**config.mk**
```make
export PLATFORM = asap7
export DESIGN_NAME = baud_tick_gen
export DESIGN_NICKNAME = d
export VERILOG_FILES = /design/src/rtl/baud_pkg.sv /design/src/rtl/baud_prescaler.sv /design/src/rtl/baud_tick_gen.sv
export SDC_FILE = /design/constraint.sdc
export NUM_CORES = 1
export LEC_CHECK = 0
export ABC_AREA = 1
export BUFFER_PORTS_ARGS = -buffer_cell BUFx2_ASAP7_75t_R
export CAP_MARGIN = 20
export CORE_MARGIN = 1
export CORE_UTILIZATION = 40
export CORNER = WC
export CTS_CLUSTER_SIZE = 40
export DETAILED_ROUTE_END_ITERATION = 8
export GPL_ROUTABILITY_DRIVEN = 0
export GPL_TIMING_DRIVEN = 0
export MAX_ROUTING_LAYER = M5
export SLEW_MARGIN = 0
export SYNTH_ARGS = -nofsm -noshare
export SYNTH_HDL_FRONTEND = slang
export SYNTH_SLANG_ARGS = --single-unit
```
**constraint.sdc**
```tcl
# times in ps, capacitances in fF
create_clock -name clk -period 1880 [get_ports clk]
set_clock_uncertainty 20 [all_clocks]
set_input_delay 188 -clock clk [delete_from_list [all_inputs] [get_ports clk]]
set_output_delay 188 -clock clk [all_outputs]
set_load 2 [all_outputs]
```
**src/rtl/baud_pkg.sv**
```systemverilog
// Shared constants, types and reset-divisor helper for the UART baud-tick generator.
package baud_pkg;

    localparam int FRAC_W    = 4;
    localparam int DIV_W_DEF = 16;

    typedef logic [DIV_W_DEF-1:0] baud_div_t;

    // Clock cycles per oversample tick, truncated; 0 for nonsensical arguments.
    function automatic int calc_div(input int clk_freq, input int baud, input int os);
        if (baud <= 0 || os <= 0) begin
            return 0;
        end
        return clk_freq / (baud * os);
    endfunction

endpackage

```
**src/rtl/baud_prescaler.sv**
```systemverilog
// Divisor counter with shadowed divisor update; emits the oversample tick.
// Optional BAUD_FRAC_EN adds a fractional-divisor accumulator (div_frac port).
module baud_prescaler
    import baud_pkg::*;
#(
    parameter int DIV_W   = DIV_W_DEF,
    parameter int RST_DIV = 26
) (
    input  logic              clk,
    input  logic              srst,
    input  logic              en,
    input  logic              div_wr,
    input  logic [DIV_W-1:0]  div_in,
`ifdef BAUD_FRAC_EN
    input  logic [FRAC_W-1:0] div_frac,
`endif
    input  logic              sync,
    output logic              os_stb,
    output logic              halted,
    output logic              os_tick,
    output logic [DIV_W-1:0]  div_cur
);

    logic [DIV_W-1:0] div_cnt;
    logic [DIV_W-1:0] div_q;
    logic [DIV_W-1:0] div_pend;
    logic [DIV_W-1:0] div_next;
    logic [DIV_W-1:0] period_end;
    logic             pend;
    logic             tc;
    logic             apply;

`ifdef BAUD_FRAC_EN
    logic [FRAC_W-1:0] frac_q;
    logic [FRAC_W-1:0] frac_pend;
    logic [FRAC_W-1:0] frac_next;
    logic [FRAC_W-1:0] acc;
    logic [FRAC_W:0]   acc_sum;
    logic              extra;
`endif

    always_comb begin
        halted     = (div_q == '0);
        period_end = div_q - DIV_W'(1);
`ifdef BAUD_FRAC_EN
        // A carry from the accumulator stretches this one period by a cycle.
        if (extra) begin
            period_end = div_q;
        end
        frac_next = div_wr ? div_frac : frac_pend;
        acc_sum   = {1'b0, acc} + {1'b0, frac_q};
`endif
        // >= keeps a divisor shrunk while paused from running past its end.
        tc       = en && !halted && (div_cnt >= period_end);
        os_stb   = tc && !sync;
        apply    = pend && (sync || tc || !en || halted);
        div_next = div_wr ? div_in : div_pend;
    end

    always_ff @(posedge clk or posedge srst) begin
        if (srst) begin
            div_cnt <= '0;
            div_q   <= DIV_W'(RST_DIV);
            pend    <= 1'b0;
            os_tick <= 1'b0;
        end else begin
            os_tick <= os_stb;

            if (sync || tc || halted) begin
                div_cnt <= '0;
            end else if (en) begin
                div_cnt <= div_cnt + DIV_W'(1);
            end

            // A write coinciding with the apply edge wins over the older pending value.
            if (apply) begin
                div_q <= div_next;
                pend  <= 1'b0;
            end else if (div_wr) begin
                pend <= 1'b1;
            end
        end
    end

    always_ff @(posedge clk) begin
        if (div_wr) begin
            div_pend  <= div_in;
`ifdef BAUD_FRAC_EN
            frac_pend <= div_frac;
`endif
        end
    end

`ifdef BAUD_FRAC_EN
    always_ff @(posedge clk or posedge srst) begin
        if (srst) begin
            frac_q <= '0;
            acc    <= '0;
            extra  <= 1'b0;
        end else begin
            if (apply) begin
                frac_q <= frac_next;
            end
            if (sync) begin
                acc   <= '0;
                extra <= 1'b0;
            end else if (tc) begin
                acc   <= acc_sum[FRAC_W-1:0];
                extra <= acc_sum[FRAC_W];
            end
        end
    end
`endif

    assign div_cur = div_q;

endmodule

```
**src/rtl/baud_tick_gen.sv**
```systemverilog
// Programmable UART baud-tick generator: oversample tick, bit tick and bit phase.
// Define BAUD_FRAC_EN to add the div_frac input for fractional divisors.
module baud_tick_gen
    import baud_pkg::*;
#(
    parameter int CLK_FREQ   = 1000000,
    parameter int BAUD_RATE  = 2400,
    parameter int OVERSAMPLE = 16,
    parameter int DIV_W      = DIV_W_DEF,
    parameter int RST_DIV    = calc_div(CLK_FREQ, BAUD_RATE, OVERSAMPLE)
) (
    input  logic                          clk,
    input  logic                          srst,
    input  logic                          en,
    input  logic                          div_wr,
    input  logic [DIV_W-1:0]              div_in,
`ifdef BAUD_FRAC_EN
    input  logic [FRAC_W-1:0]             div_frac,
`endif
    input  logic                          sync,
    output logic                          os_tick,
    output logic                          bit_tick,
    output logic [$clog2(OVERSAMPLE)-1:0] bit_phase,
    output logic [DIV_W-1:0]              div_cur
);

    localparam int              PH_W    = $clog2(OVERSAMPLE);
    localparam logic [PH_W-1:0] OS_LAST = PH_W'(OVERSAMPLE - 1);

    logic            os_stb;
    logic            halted;
    logic [PH_W-1:0] os_cnt;

    baud_prescaler #(
        .DIV_W   (DIV_W),
        .RST_DIV (RST_DIV)
    ) u_prescaler (
        .clk      (clk),
        .srst     (srst),
        .en       (en),
        .div_wr   (div_wr),
        .div_in   (div_in),
`ifdef BAUD_FRAC_EN
        .div_frac (div_frac),
`endif
        .sync     (sync),
        .os_stb   (os_stb),
        .halted   (halted),
        .os_tick  (os_tick),
        .div_cur  (div_cur)
    );

    // os_cnt moves on the same edge that raises os_tick, so bit_phase lines up with it.
    always_ff @(posedge clk or posedge srst) begin
        if (srst) begin
            os_cnt   <= '0;
            bit_tick <= 1'b0;
        end else if (sync || halted) begin
            os_cnt   <= '0;
            bit_tick <= 1'b0;
        end else begin
            bit_tick <= os_stb && (os_cnt == OS_LAST);
            if (os_stb) begin
                os_cnt <= (os_cnt == OS_LAST) ? '0 : os_cnt + PH_W'(1);
            end
        end
    end

    assign bit_phase = os_cnt;

endmodule

```
### Yosys cells after proc, flatten, opt, wreduce, memory -nomap -nowiden

Cells that the tools add are included.

* bits of input ports: 21
* register bits after elaboration: 55
* word-level logic and storage cells: 38
* output and inout bits: 22

* equal/unequal tests: 1
* mux-type cells: 9
* order comparisons: 1
* $add $sub $neg: 3
* reductions and logical operators: 17

Operators by type and width (count)
* $mux 16: 3
* $add 16x1->16 const B: 1
* $ge 16x16->1: 1
* $logic_not 16->1: 1
* $sub 16x1->16 const B: 1
* $mux 4: 3
* $reduce_bool 2->1: 3
* $logic_and 1x1->1: 5
* $logic_or 1x1->1: 5
* $add 4x1->4 const B: 1
* $eq 4x4->1 const B: 1
* $logic_not 1->1: 3
* $mux 1: 3

### Logic depth before layout (Yosys ltp)

Gate-level depths: netlist of the first run.

* depth after elaboration: 9
* depth in mapped cells: 18
* gate-level depth less buffers: 16

### By module

From an unflattened synthesis of the first run, not the netlist that was laid out.

* cells, all modules: 445
* area total of the unflattened synthesis: 59.720 um2

Modules (own cells, without submodules)
* baud_prescaler: cells an instance 411, times used 1, area an instance 55.112 um2
* baud_tick_gen: cells an instance 34, times used 1, area an instance 4.607 um2

### Least setup slack after synthesis of the first run

OpenSTA, ideal clock, no wires.

* path kind: reg2reg
* from: reg u_prescaler.div_q[4] (netlist: u_prescaler.div_cur[4])
* to: reg u_prescaler.div_q[13] (netlist: u_prescaler.div_cur[13])
* stages on the path, launching flop included: 17
* library setup time: 37.0 ps
* slack: 1149.4 ps
* data required time: 1823.0 ps
* path buffers: 1
* arrival time: 673.6 ps
* path through: DFFASRHQNx1 -> NAND2x2 -> NOR3x2 -> NAND2x2 -> NOR2x2 -> NAND2x1 -> NAND3x1 -> NAND2x2 -> NAND2x1 -> OAI21x1 -> INVx2 -> NAND3x1 -> AOI21x1 -> AOI21x1 -> BUFx12f -> NAND2x2 -> NAND2x2

* word-level cells in the longest chain between the ends: 8
* elaborated cells on any way between the ends: 10

RTL lines
* start, declared: RTL line baud_prescaler.sv:25 `logic [DIV_W-1:0] div_q;`
* start signal, assigned: RTL line baud_prescaler.sv:63 `div_q <= DIV_W'(RST_DIV);`
* start signal, assigned: RTL line baud_prescaler.sv:77 `div_q <= div_next;`
* parallel branches: the longest is 6 deep, another holds $sub 16x1->16
* $logic_or 1x1->1 (*): RTL line baud_prescaler.sv:56 `apply = pend && (sync || tc || !en || halted);`
* $logic_and 1x1->1 (*): RTL line baud_prescaler.sv:56

Every way passes the cells marked *.
A chain may end at the register's enable or synchronous reset.

### Final worst setup path of the first run

* from: reg u_prescaler.div_q[4] (netlist: u_prescaler.div_cur[4])
* to: reg u_prescaler.div_q[10] (netlist: u_prescaler.div_cur[10])

The elaborated chain is that of the path after synthesis.

==> results of run 1 <==
-- final timing paths --
check                                            start                 endpoint  slack (ps)  depth (start not counted)
max in group asynchronous                         srst   u_prescaler.div_cur[3]        1683                          3
worst min register to register            bit_phase[3]                 bit_tick          84                          2
worst max register to register  u_prescaler.div_cur[4]  u_prescaler.div_cur[10]        1075                         14
min in group clk                          bit_phase[3]                 bit_tick          84                          2
worst max-delay path            u_prescaler.div_cur[4]  u_prescaler.div_cur[10]        1075                         14
worst min-delay path                              srst   u_prescaler.div_cnt[2]          80                          2
-- metal layers --
layer  share of wire  vias to the layer above
M3              0.48                       91
M6                 0                        0
M1                 -                     1520
M2              0.45                     1983
M7                 0                        -
M4             0.051                       24
M5             0.020                        0
-- where the power goes --
| group | internal, mW | leakage, nW | switching [mW] | total [mW] |
|---|---|---|---|---|
| Clock | 0.00869 | 21.2 | 0.00893 | 0.0176 |
| Combinational | 0.0229 | 518 | 0.0375 | 0.0609 |
| Sequential | 0.0273 | 128 | 0.00471 | 0.0322 |
| Total | 0.0589 | 667 | 0.0511 | 0.111 |
-- worst reg2reg max path: cells and delay by family (launching register included) --
family,cells,stage delay (ps)
flip-flops,1,132
AO/OA/AOI/OAI,3,161
buffers and inverters,1,65
AND/OR/NAND/NOR,10,398
-- cell families (layout without fill, tap and decap cells) --
| logic type | Yosys count | in the layout | synth area share |
|---|---|---|---|
| XOR/XNOR | 12 | 12 | 0.0330 |
| adder cells (fa/ha/maj) | 4 | 4 | 0.00900 |
| other | 1 | 39 | 0.000750 |
| buffers and inverters | 89 | 140 | 0.0937 |
| flip-flops | 55 | 55 | 0.333 |
| AND/OR/NAND/NOR | 182 | 182 | 0.340 |
| AO/OA/AOI/OAI | 100 | 100 | 0.190 |
-- through the flow --
| step | cell area (µm²) | utilization |
|---|---|---|
| floorplan | 60.0 | - |
| global placement | 65.6 | 0.458 |
| detailed placement | 66.1 | 0.462 |
| CTS | 67.2 | 0.470 |
| global route | 67.2 | 0.470 |
| finish | 67.2 | 0.470 |
-- flip-flops by register name, indices dropped and copies added, names as in the netlist --
register	flops
u_prescaler.div_cnt	16
u_prescaler.div_cur	16
u_prescaler.div_pend	16
bit_phase	4
bit_tick	1
u_prescaler.os_tick	1
u_prescaler.pend	1
-- Yosys cell counts --
master	n
NOR3x2	4
TIEHIx1	1
INVx2	3
BUFx10	1
NOR3x1	4
NAND2x1	55
DFFASRHQNx1	39
NAND3x1	12
BUFx2	14
OAI21x1	41
AND3x1	15
BUFx12f	1
NAND2x2	27
AND4x1	2
AO21x1	22
BUFx6f	2
AND2x2	14
AO22x1	1
BUFx4	1
NOR2x2	2
BUFx3	11
OAI22x1	3
DFFHQNx1	16
AOI21x1	31
XOR2x2	12
OA21x2	2
MAJx2	4
INVx1	56
NOR2x1	44
NAND3x2	1
OR3x1	2
-- area by class of cell --
class                      instances  area (µm²)
buffer                            30        2.84
clock buffer                       7        1.02
sequential                        55        19.4
inverter                          59        2.64
multi-input combinational        298        33.4
tap                               88        2.57
clock inverter                     1       0.117
fill                             734        75.9
tie                               39        1.71
timing repair buffer              43        3.48
-- placed cells by master (no fill, tap or decap), drive strengths merged, types with 4 or more instances in the layout --
| cell | synthesis | final |
|---|---|---|
| DFFHQN | 16 | 16 |
| AND3 | 15 | 15 |
| NAND2 | 82 | 82 |
| MAJ | 4 | 4 |
| INV | 59 | 60 |
| AOI21 | 31 | 31 |
| XOR2 | 12 | 12 |
| NOR3 | 8 | 8 |
| NOR2 | 46 | 46 |
| NAND3 | 13 | 13 |
| AND2 | 14 | 14 |
| AO21 | 22 | 22 |
| OAI21 | 41 | 41 |
| BUF | 30 | 80 |
| DFFASRHQN | 39 | 39 |
| TIEHI | 1 | 39 |
==> impl_results.md, run 1 <==
- Wire length on M2: 417 µm
- Number of global-route vias before repair: roughly 3500
- Ports: between 40 and 50
- H-tree depth: 2
- Share of cells above drive strength 1: 0.284
- Remaining DRCs: 0
- WL M3: approximately 450 µm
- M2 track utilization from global routing: 0.147
- TritonCTS Buffers: 5
- Worst slack, placed: ~1100 ps
- Syn. warnings: 1
- Final Setup Violations: 0
- Synth top area share: 0.253
- Peak per-stage delay on the critical path: 132 ps
- Hpwl dp: between 700 and 800 µm
- Final nets: ~550
- CP Capture Type: flop
- Most Used Layer, Global Route: M2
- Die width: approximately 14 µm
- Drt first pass iters: 3
- Max-slew violations: 0
- Yosys top cell by area: DFFASRHQNx1
- M4 global-route usage: 0.0200
- Filler-free cell count of the finished design: 620
- Fmax: ~1200 MHz
- Drt total wl: ~940 µm
- Clk sink count: 55
- Crit-path slowest cell: DFFASRHQNx1
- Post-CTS Resized: 0
- Antenna Cells: 0
- Vias/cell: slightly below 6
- Clk slew on worst S/H paths: between 50 and 60 ps
- Post-CTS setup buffers: 0
- Final Hold Vio Count: 0
- Synth unique cells: 31
- Hold Slack: 80.4 ps
- Placed cells: ~610
- Tot GR Track Use: 0.0812
- Global-route wire length before repair: approximately 1.6 mm
- Hold crit path type: input pin to async pin
- Hold buffers post-CTS: 0
- Die area: 198 µm²
- Status: finished clean
- Global routing usage on M3: 0.123
- Pin count of the biggest net entering global routing: 20
- Synth-to-layout area growth: 15.2%
- Max VDD drop: 403 µV
- Kind of critical path: flop to flop
- Startpoint type of the worst setup path: flop
- Post-Syn Area: approximately 58 µm²
- Overall Power: 111 µW
- Final worst-path cycle share: 0.428
- Worst skew pair latency: between 90 and 100 ps
- Routed vias: 3618
- GRT Residual Overflow: 0
- Cells after Synth: about 440
- Top area cells in the synthesized netlist: DFFASRHQNx1, NAND2x1, OAI21x1
- Final WS setup: roughly 1100 ps
- Critical path required time: around 1900 ps
- Crit path DAT: between 800 and 900 ps
- Starting Density: 0.408
- Slew @ Worst Pin: around 160 ps
- TritonCTS clock tree: done
- Relative slew slack: 0.489
- Die Height: 14.1 µm
- Power Density: 1650 mW/mm²
- Max Fanout on Critical Path: 10
- Clk root buf: BUFx4
- Avg Synthesized Cell Area: around 0.13 µm²
- M4 Routed Length: about 48 µm
- Period minus WS final: ~810 ps
- Seq cells post-synth: 55
- Cell Rows: 44
- Detailed router's first-iteration violation count: 92
- WP buf/inv: 1
- Per-cell routed wire length: 1.51 µm
- Setup tns final: 0 ps
- Most used cell, CP: NAND2x2
- Port bufs: a little over 40
- Static Leakage: roughly 670 nW
- Maxcap violations: 0
- Maximum clock insertion buffer count: 2
- Core region area: 143 µm²
- Seq/Total Area, Yosys: 0.333
- Crit path cell chain: NAND2x2 -> NOR3x2 -> NAND3x2 -> NOR3x2 -> OAI21x1 -> NAND2x1 -> NOR3x1 -> NAND2x1 -> NAND3x1 -> AOI21x1 -> AOI21x1 -> BUFx12f -> NAND2x2 -> NAND2x2
- Final ANT Viol Nets: 0
- Setup repair after global routing missed its margin: false
- Largest delay share family, worst path: simple AND/OR/NAND/NOR gates
Note: power is estimated with default switching activity, not from simulation.
==> run 2: changes to the inputs <==
==> constraint.sdc (replaced) <==
# times in ps, capacitances in fF
create_clock -name clk -period 740 [get_ports clk]
set_clock_uncertainty 20 [all_clocks]
set_input_delay 74 -clock clk [delete_from_list [all_inputs] [get_ports clk]]
set_output_delay 74 -clock clk [all_outputs]
set_load 2 [all_outputs]
==> run 2 against run 1 <==
Effect of this change:
- global-route usage increased by 0.20 points
- non-clock buffer count increased by 19
- largest power group unchanged
- worst hold slack got worse by 63 ps
==> impl_results.md, run 2 (synthesis results as in run 1) <==
- Status: finished clean
- Final Hold Vio Count: 0
- Antenna Cells: 0
- Startpoint type of the worst setup path: flop
- Cell Rows: 44
- Die width: between 10 and 15 µm
- Vias/cell: 5.85
- Kind of critical path: flop to flop
- Tot GR Track Use: 0.0832
- Crit-path slowest cell: DFFASRHQNx1
- Slew @ Worst Pin: ~160 ps
- Overall Power: between 200 and 300 µW
- Per-cell routed wire length: approximately 1.5 µm
- Most frequent cells in the layout: BUFx2, NAND2x1, INVx1
- Clk root buf: BUFx4
- Hpwl dp: a little under 800 µm
- Maxcap violations: 0
- Crit path DAT: about 750 ps
- Filler-free cell count of the finished design: 639
- Setup repair after global routing missed its margin: false
- Final worst-path cycle share: 0.954
- Maximum clock insertion buffer count: 2
- Max-slew violations: 0
- Final Setup Violations: 0
- GRT Residual Overflow: 0
- Clk slew on worst S/H paths: between 40 and 50 ps
- Detailed router's first-iteration violation count: between 90 and 100
- Relative slew slack: 0.513
- Static Leakage: 692 nW
- Worst skew pair latency: 88 ps
- Setup tns final: 0 ps
- Max Fanout on Critical Path: 7
- Critical path required time: between 700 and 800 ps
- WL M3: between 400 and 500 µm
- Hold crit path type: input pin to flop
- Period minus WS final: ~700 ps
- Peak per-stage delay on the critical path: between 100 and 150 ps
- Final ANT Viol Nets: 0
- Core region area: 143 µm²
- Port bufs: just over 40
- Clk sink count: 55
- TritonCTS Buffers: 5
- Fmax: approximately 1400 MHz
- CP Capture Type: flop
- Worst slack, placed: -63.2 ps
- Ports: 43
- Remaining DRCs: 0
- Final nets: approximately 570
- Global-route wire length before repair: between 1.5 and 2 mm
- Pin count of the biggest net entering global routing: 20
- TritonCTS clock tree: done
- M4 Routed Length: 48 µm
- H-tree depth: 2
- Wire length on M2: between 400 and 500 µm
- Placed cells: ~610
- Drt total wl: approximately 960 µm
- Crit path cell chain: NAND2x2 -> NOR2x2 -> NAND2x2 -> BUFx3 -> OAI21x1 -> AOI21x1 -> NOR2x1 -> NOR2x1 -> NAND2x1 -> AOI21x1 -> NAND2x1 -> NAND3x1 -> AOI21x1 -> AOI21x1 -> BUFx2 -> NAND2x1 -> NAND2x1
- Starting Density: 0.408
- Max VDD drop: 1020 µV
- Routed vias: roughly 3700
- Die Height: ~14 µm
- Share of cells above drive strength 1: 0.309
- Final WS setup: 33.9 ps
- Synth-to-layout area growth: 17.7%
- Drt first pass iters: 3
- Most common cell after layout, fill and taps aside: BUFx2
- Filler cell count: around 750
- Die area: just under 200 µm²
- Number of global-route vias before repair: roughly 3600
- Power Density: between 4000 and 5000 mW/mm²
==> run 2: final cells by class <==
class                           count  area [µm²]  share of cell area
Inverter                           59        2.64              0.0384
Timing Repair Buffer               62        4.90              0.0714
Tap cell                           88        2.57              0.0374
Clock buffer                        7        1.02              0.0149
Tie cell                           39        1.71              0.0249
Multi-Input combinational cell    298        33.4               0.486
Sequential cell                    55        19.4               0.283
Clock inverter                      1       0.117             0.00170
Buffer                             30        2.87              0.0418
==> run 2: report_power, final <==
group	switching, mW	internal, mW	total [mW]
clock	0.0226	0.0221	0.0447
combinational	0.0991	0.0630	0.163
sequential	0.0103	0.0695	0.0799
total	0.132	0.155	0.287
==> run 2: final timing paths <==
check                                             from                 endpoint  slack (ps)  cells past startpoint
worst max-delay path            u_prescaler.div_cur[0]   u_prescaler.div_cur[4]          34                     17
worst min-delay path                         div_in[1]  u_prescaler.div_pend[1]          17                      3
worst max register to register  u_prescaler.div_cur[0]   u_prescaler.div_cur[4]          34                     17
worst min register to register            bit_phase[3]                 bit_tick          84                      2
max in group asynchronous                         srst   u_prescaler.div_cur[1]         600                      5
min in group asynchronous                         srst   u_prescaler.div_cnt[2]          18                      4
==> run 2: timing repair <==
action | 4_1_cts | 5_1_grt
setup buffers | 12 | 4
cloned | 0 | 0
hold buffers | 3 | 0
pin swaps | 3 | 1
setup endpoints to repair | 22 | 9
resized for setup | 1 | 0
endpoints found under the hold margin | 7 | 0
==> run 2: metrics by stage <==
stage	hold WS [ps]	cell area (µm²)	utilization
after global placement	83.4	65.6	0.458
after detailed placement	65.3	66.1	0.462
after global routing	10.8	68.6	0.480
after CTS	14.1	68.3	0.478
final	17.0	68.6	0.480
after floorplan	70.1	60.0	-
==> run 2: worst max-delay path, delay by kind of cell, from the launching register on <==
| kind | cells | cell delay (ps) |
|---|---|---|
| AO/OA/AOI/OAI | 5 | 150 |
| buffers and inverters | 2 | 93 |
| flip-flops | 1 | 115 |
| AND/OR/NAND/NOR | 10 | 303 |
==> run 2: routing by layer <==
layer / track usage / up-vias / share of wire
M1: - / 1558 / -
M2: 0.149 / 2053 / 0.43
M3: 0.128 / 100 / 0.49
M4: 0.0198 / 24 / 0.050
M5: 0.0141 / 0 / 0.020
M6: - / 0 / 0
M7: - / - / 0
==> run 3: changes to the inputs <==
--- a/config.mk
+++ b/config.mk
@@ -16,6 +16,7 @@
 export GPL_ROUTABILITY_DRIVEN = 0
 export GPL_TIMING_DRIVEN = 0
 export MAX_ROUTING_LAYER = M5
+export RECOVER_POWER = 50
 export SLEW_MARGIN = 0
 export SYNTH_ARGS = -nofsm -noshare
 export SYNTH_HDL_FRONTEND = slang
==> run 3 against run 2 <==
Effect of this change:
- non-clock buffer count unchanged
- critical path depth unchanged
- clock power about the same
- power decreased by 0.30%
- worst hold slack improved by 0.088 ps
- via count decreased by 0.13%
- sequential power about the same
==> impl_results.md, run 3 (synthesis results as in run 1) <==
- Status: finished clean
- Kind of critical path: flop to flop
- Die Height: approximately 14 µm
- Worst Setup SP: u_prescaler.div_cur[0]
- Die area: 198 µm²
- Most common cell after layout, fill and taps aside: BUFx2
- Die width: 14.1 µm
- H-tree depth: 2
- Worst skew pair latency: between 80 and 90 ps
- R2r worst-path depth: 17
- Drt first pass iters: 3
- Ports: 43
- Vias/cell: about 5.8
- Design area: about 68 µm²
- Hpwl dp: ~800 µm
- Cell Rows: 44
- Hold crit path type: input pin to flop
- Most frequent cells in the layout: BUFx2, INVx1, NAND2x1
- Peak per-stage delay on the critical path: 115 ps
- Number of global-route vias before repair: 3555
- Pin count of the biggest net entering global routing: 20
- Clk root buf: BUFx4
- Power Density: approximately 4200 mW/mm²
- Final nets: ~570
- Hold Slack: between 15 and 20 ps
- Worst slack, placed: -63.2 ps
- Crit path DAT: roughly 750 ps
- Remaining DRCs: 0
- Fmax: between 1000 and 1500 MHz
- Filler-free cell count of the finished design: around 640
- Startpoint type of the worst setup path: flop
- GRT Residual Overflow: 0
- Crit path to: u_prescaler.div_cur[4]
- Relative slew slack: 0.514
- Final ANT Viol Nets: 0
- Crit-path slowest cell: DFFASRHQNx1
- WL M3: between 400 and 500 µm
- Global-route wire length before repair: roughly 1.7 mm
- Max-slew violations: 0
- Setup tns final: 0 ps
- Worst r2r src: u_prescaler.div_cur[0]
- Final Hold Vio Count: 0
- Tot GR Track Use: 0.0832
- Synth-to-layout area growth: 16.9%
- Per-cell routed wire length: 1.51 µm
- CP Capture Type: flop
- Critical path required time: about 800 ps
- Routed vias: 3730
- Final Setup Violations: 0
- Period minus WS final: ~710 ps
- Final worst-path cycle share: 0.953
- Core region area: around 140 µm²
- Dpl cell area: ~66 µm²
- Overall Power: ~290 µW
- Placed cells: about 610
- Max Fanout on Critical Path: 7
- Slew @ Worst Pin: around 160 ps
- Max VDD drop: 1040 µV
- Worst R2R Setup Slack: ~35 ps
- Static Leakage: around 680 nW
- Detailed router's first-iteration violation count: roughly 100
- Antenna Cells: 0
- Share of cells above drive strength 1: 0.307
- Reg2reg end: u_prescaler.div_cur[4]
- Starting Density: 0.408
- Final WS setup: about 35 ps
- Wire length on M2: ~420 µm
- TritonCTS clock tree: done
- Crit path cell chain: NAND2x2 -> NOR2x2 -> NAND2x2 -> BUFx3 -> OAI21x1 -> AOI21x1 -> NOR2x1 -> NOR2x1 -> NAND2x1 -> AOI21x1 -> NAND2x1 -> NAND3x1 -> AOI21x1 -> AOI21x1 -> BUFx2 -> NAND2x1 -> NAND2x1
- Port bufs: 41
- TritonCTS Buffers: 5
- Drt total wl: a little under 1 mm
- Setup repair after global routing missed its margin: false
- Clk slew on worst S/H paths: roughly 48 ps
- Maximum clock insertion buffer count: 2
- Clk sink count: 55
- Maxcap violations: 0
- M4 Routed Length: roughly 48 µm
- Final core occ: 0.477
[run 3: cell count changes in the layout (fill, tap and decap cells not counted)]
cell,before,now
INVx2,4,3
BUFx3,12,5
BUFx12,1,0
INVx1,55,56
BUFx12f,2,1
BUFx2,73,82
[run 3: final cells by class]
| class | count | area [µm²] |
|---|---|---|
| buffer | 30 | 2.77 |
| clock buffer | 7 | 1.02 |
| clock inverter | 1 | 0.117 |
| fill | 752 | 74.9 |
| inverter | 59 | 2.62 |
| multi-input combinational | 298 | 33.4 |
| sequential | 55 | 19.4 |
| tap | 88 | 2.57 |
| tie | 39 | 1.71 |
| timing repair buffer | 62 | 4.55 |
[run 3: worst min-delay path by stage]
stage | to | from | cells after the start | slack (ps)
finish | u_prescaler.div_pend[0] | div_in[0] | 3 | 17
global route | u_prescaler.div_pend[4] | div_in[4] | 3 | 12
CTS | u_prescaler.div_pend[0] | div_in[0] | 3 | 14
detailed placement | u_prescaler.div_cnt[3] | srst | 2 | 65
global placement | u_prescaler.div_cnt[5] | u_prescaler.div_cnt[5] | 2 | 83
floorplan | u_prescaler.os_tick | sync | 2 | 70
[run 3: report_power, final]
| part | total (mW) | leakage [nW] | switching [mW] | internal (mW) |
|---|---|---|---|---|
| sequential | 0.0799 | 128 | 0.0103 | 0.0695 |
| combinational | 0.162 | 531 | 0.0990 | 0.0623 |
| clock | 0.0448 | 21.2 | 0.0227 | 0.0221 |
[run 3: critical path, delay by kind of cell, from the launching register on]
| kind | cells | cell delay (ps) |
|---|---|---|
| DFF | 1 | 115 |
| buffers and inverters | 2 | 93 |
| AOI/OAI and AO/OA | 5 | 150 |
| and+or+nand+nor | 10 | 303 |
[run 3: timing repair]
item | in CTS | in global routing
gates resized for setup | 1 | 0
hold buffers | 3 | 0
setup endpoints to repair | 22 | 9
setup buffers | 12 | 4
pin swaps | 3 | 1
hold endpoints to repair | 7 | 0
[run 3: layer usage]
metal,up-vias,share of wire,global-route usage
M7,-,0,-
M6,0,0,-
M5,0,0.020,0.0141
M4,24,0.050,0.0198
M3,100,0.50,0.128
M2,2048,0.43,0.149
M1,1558,-,-
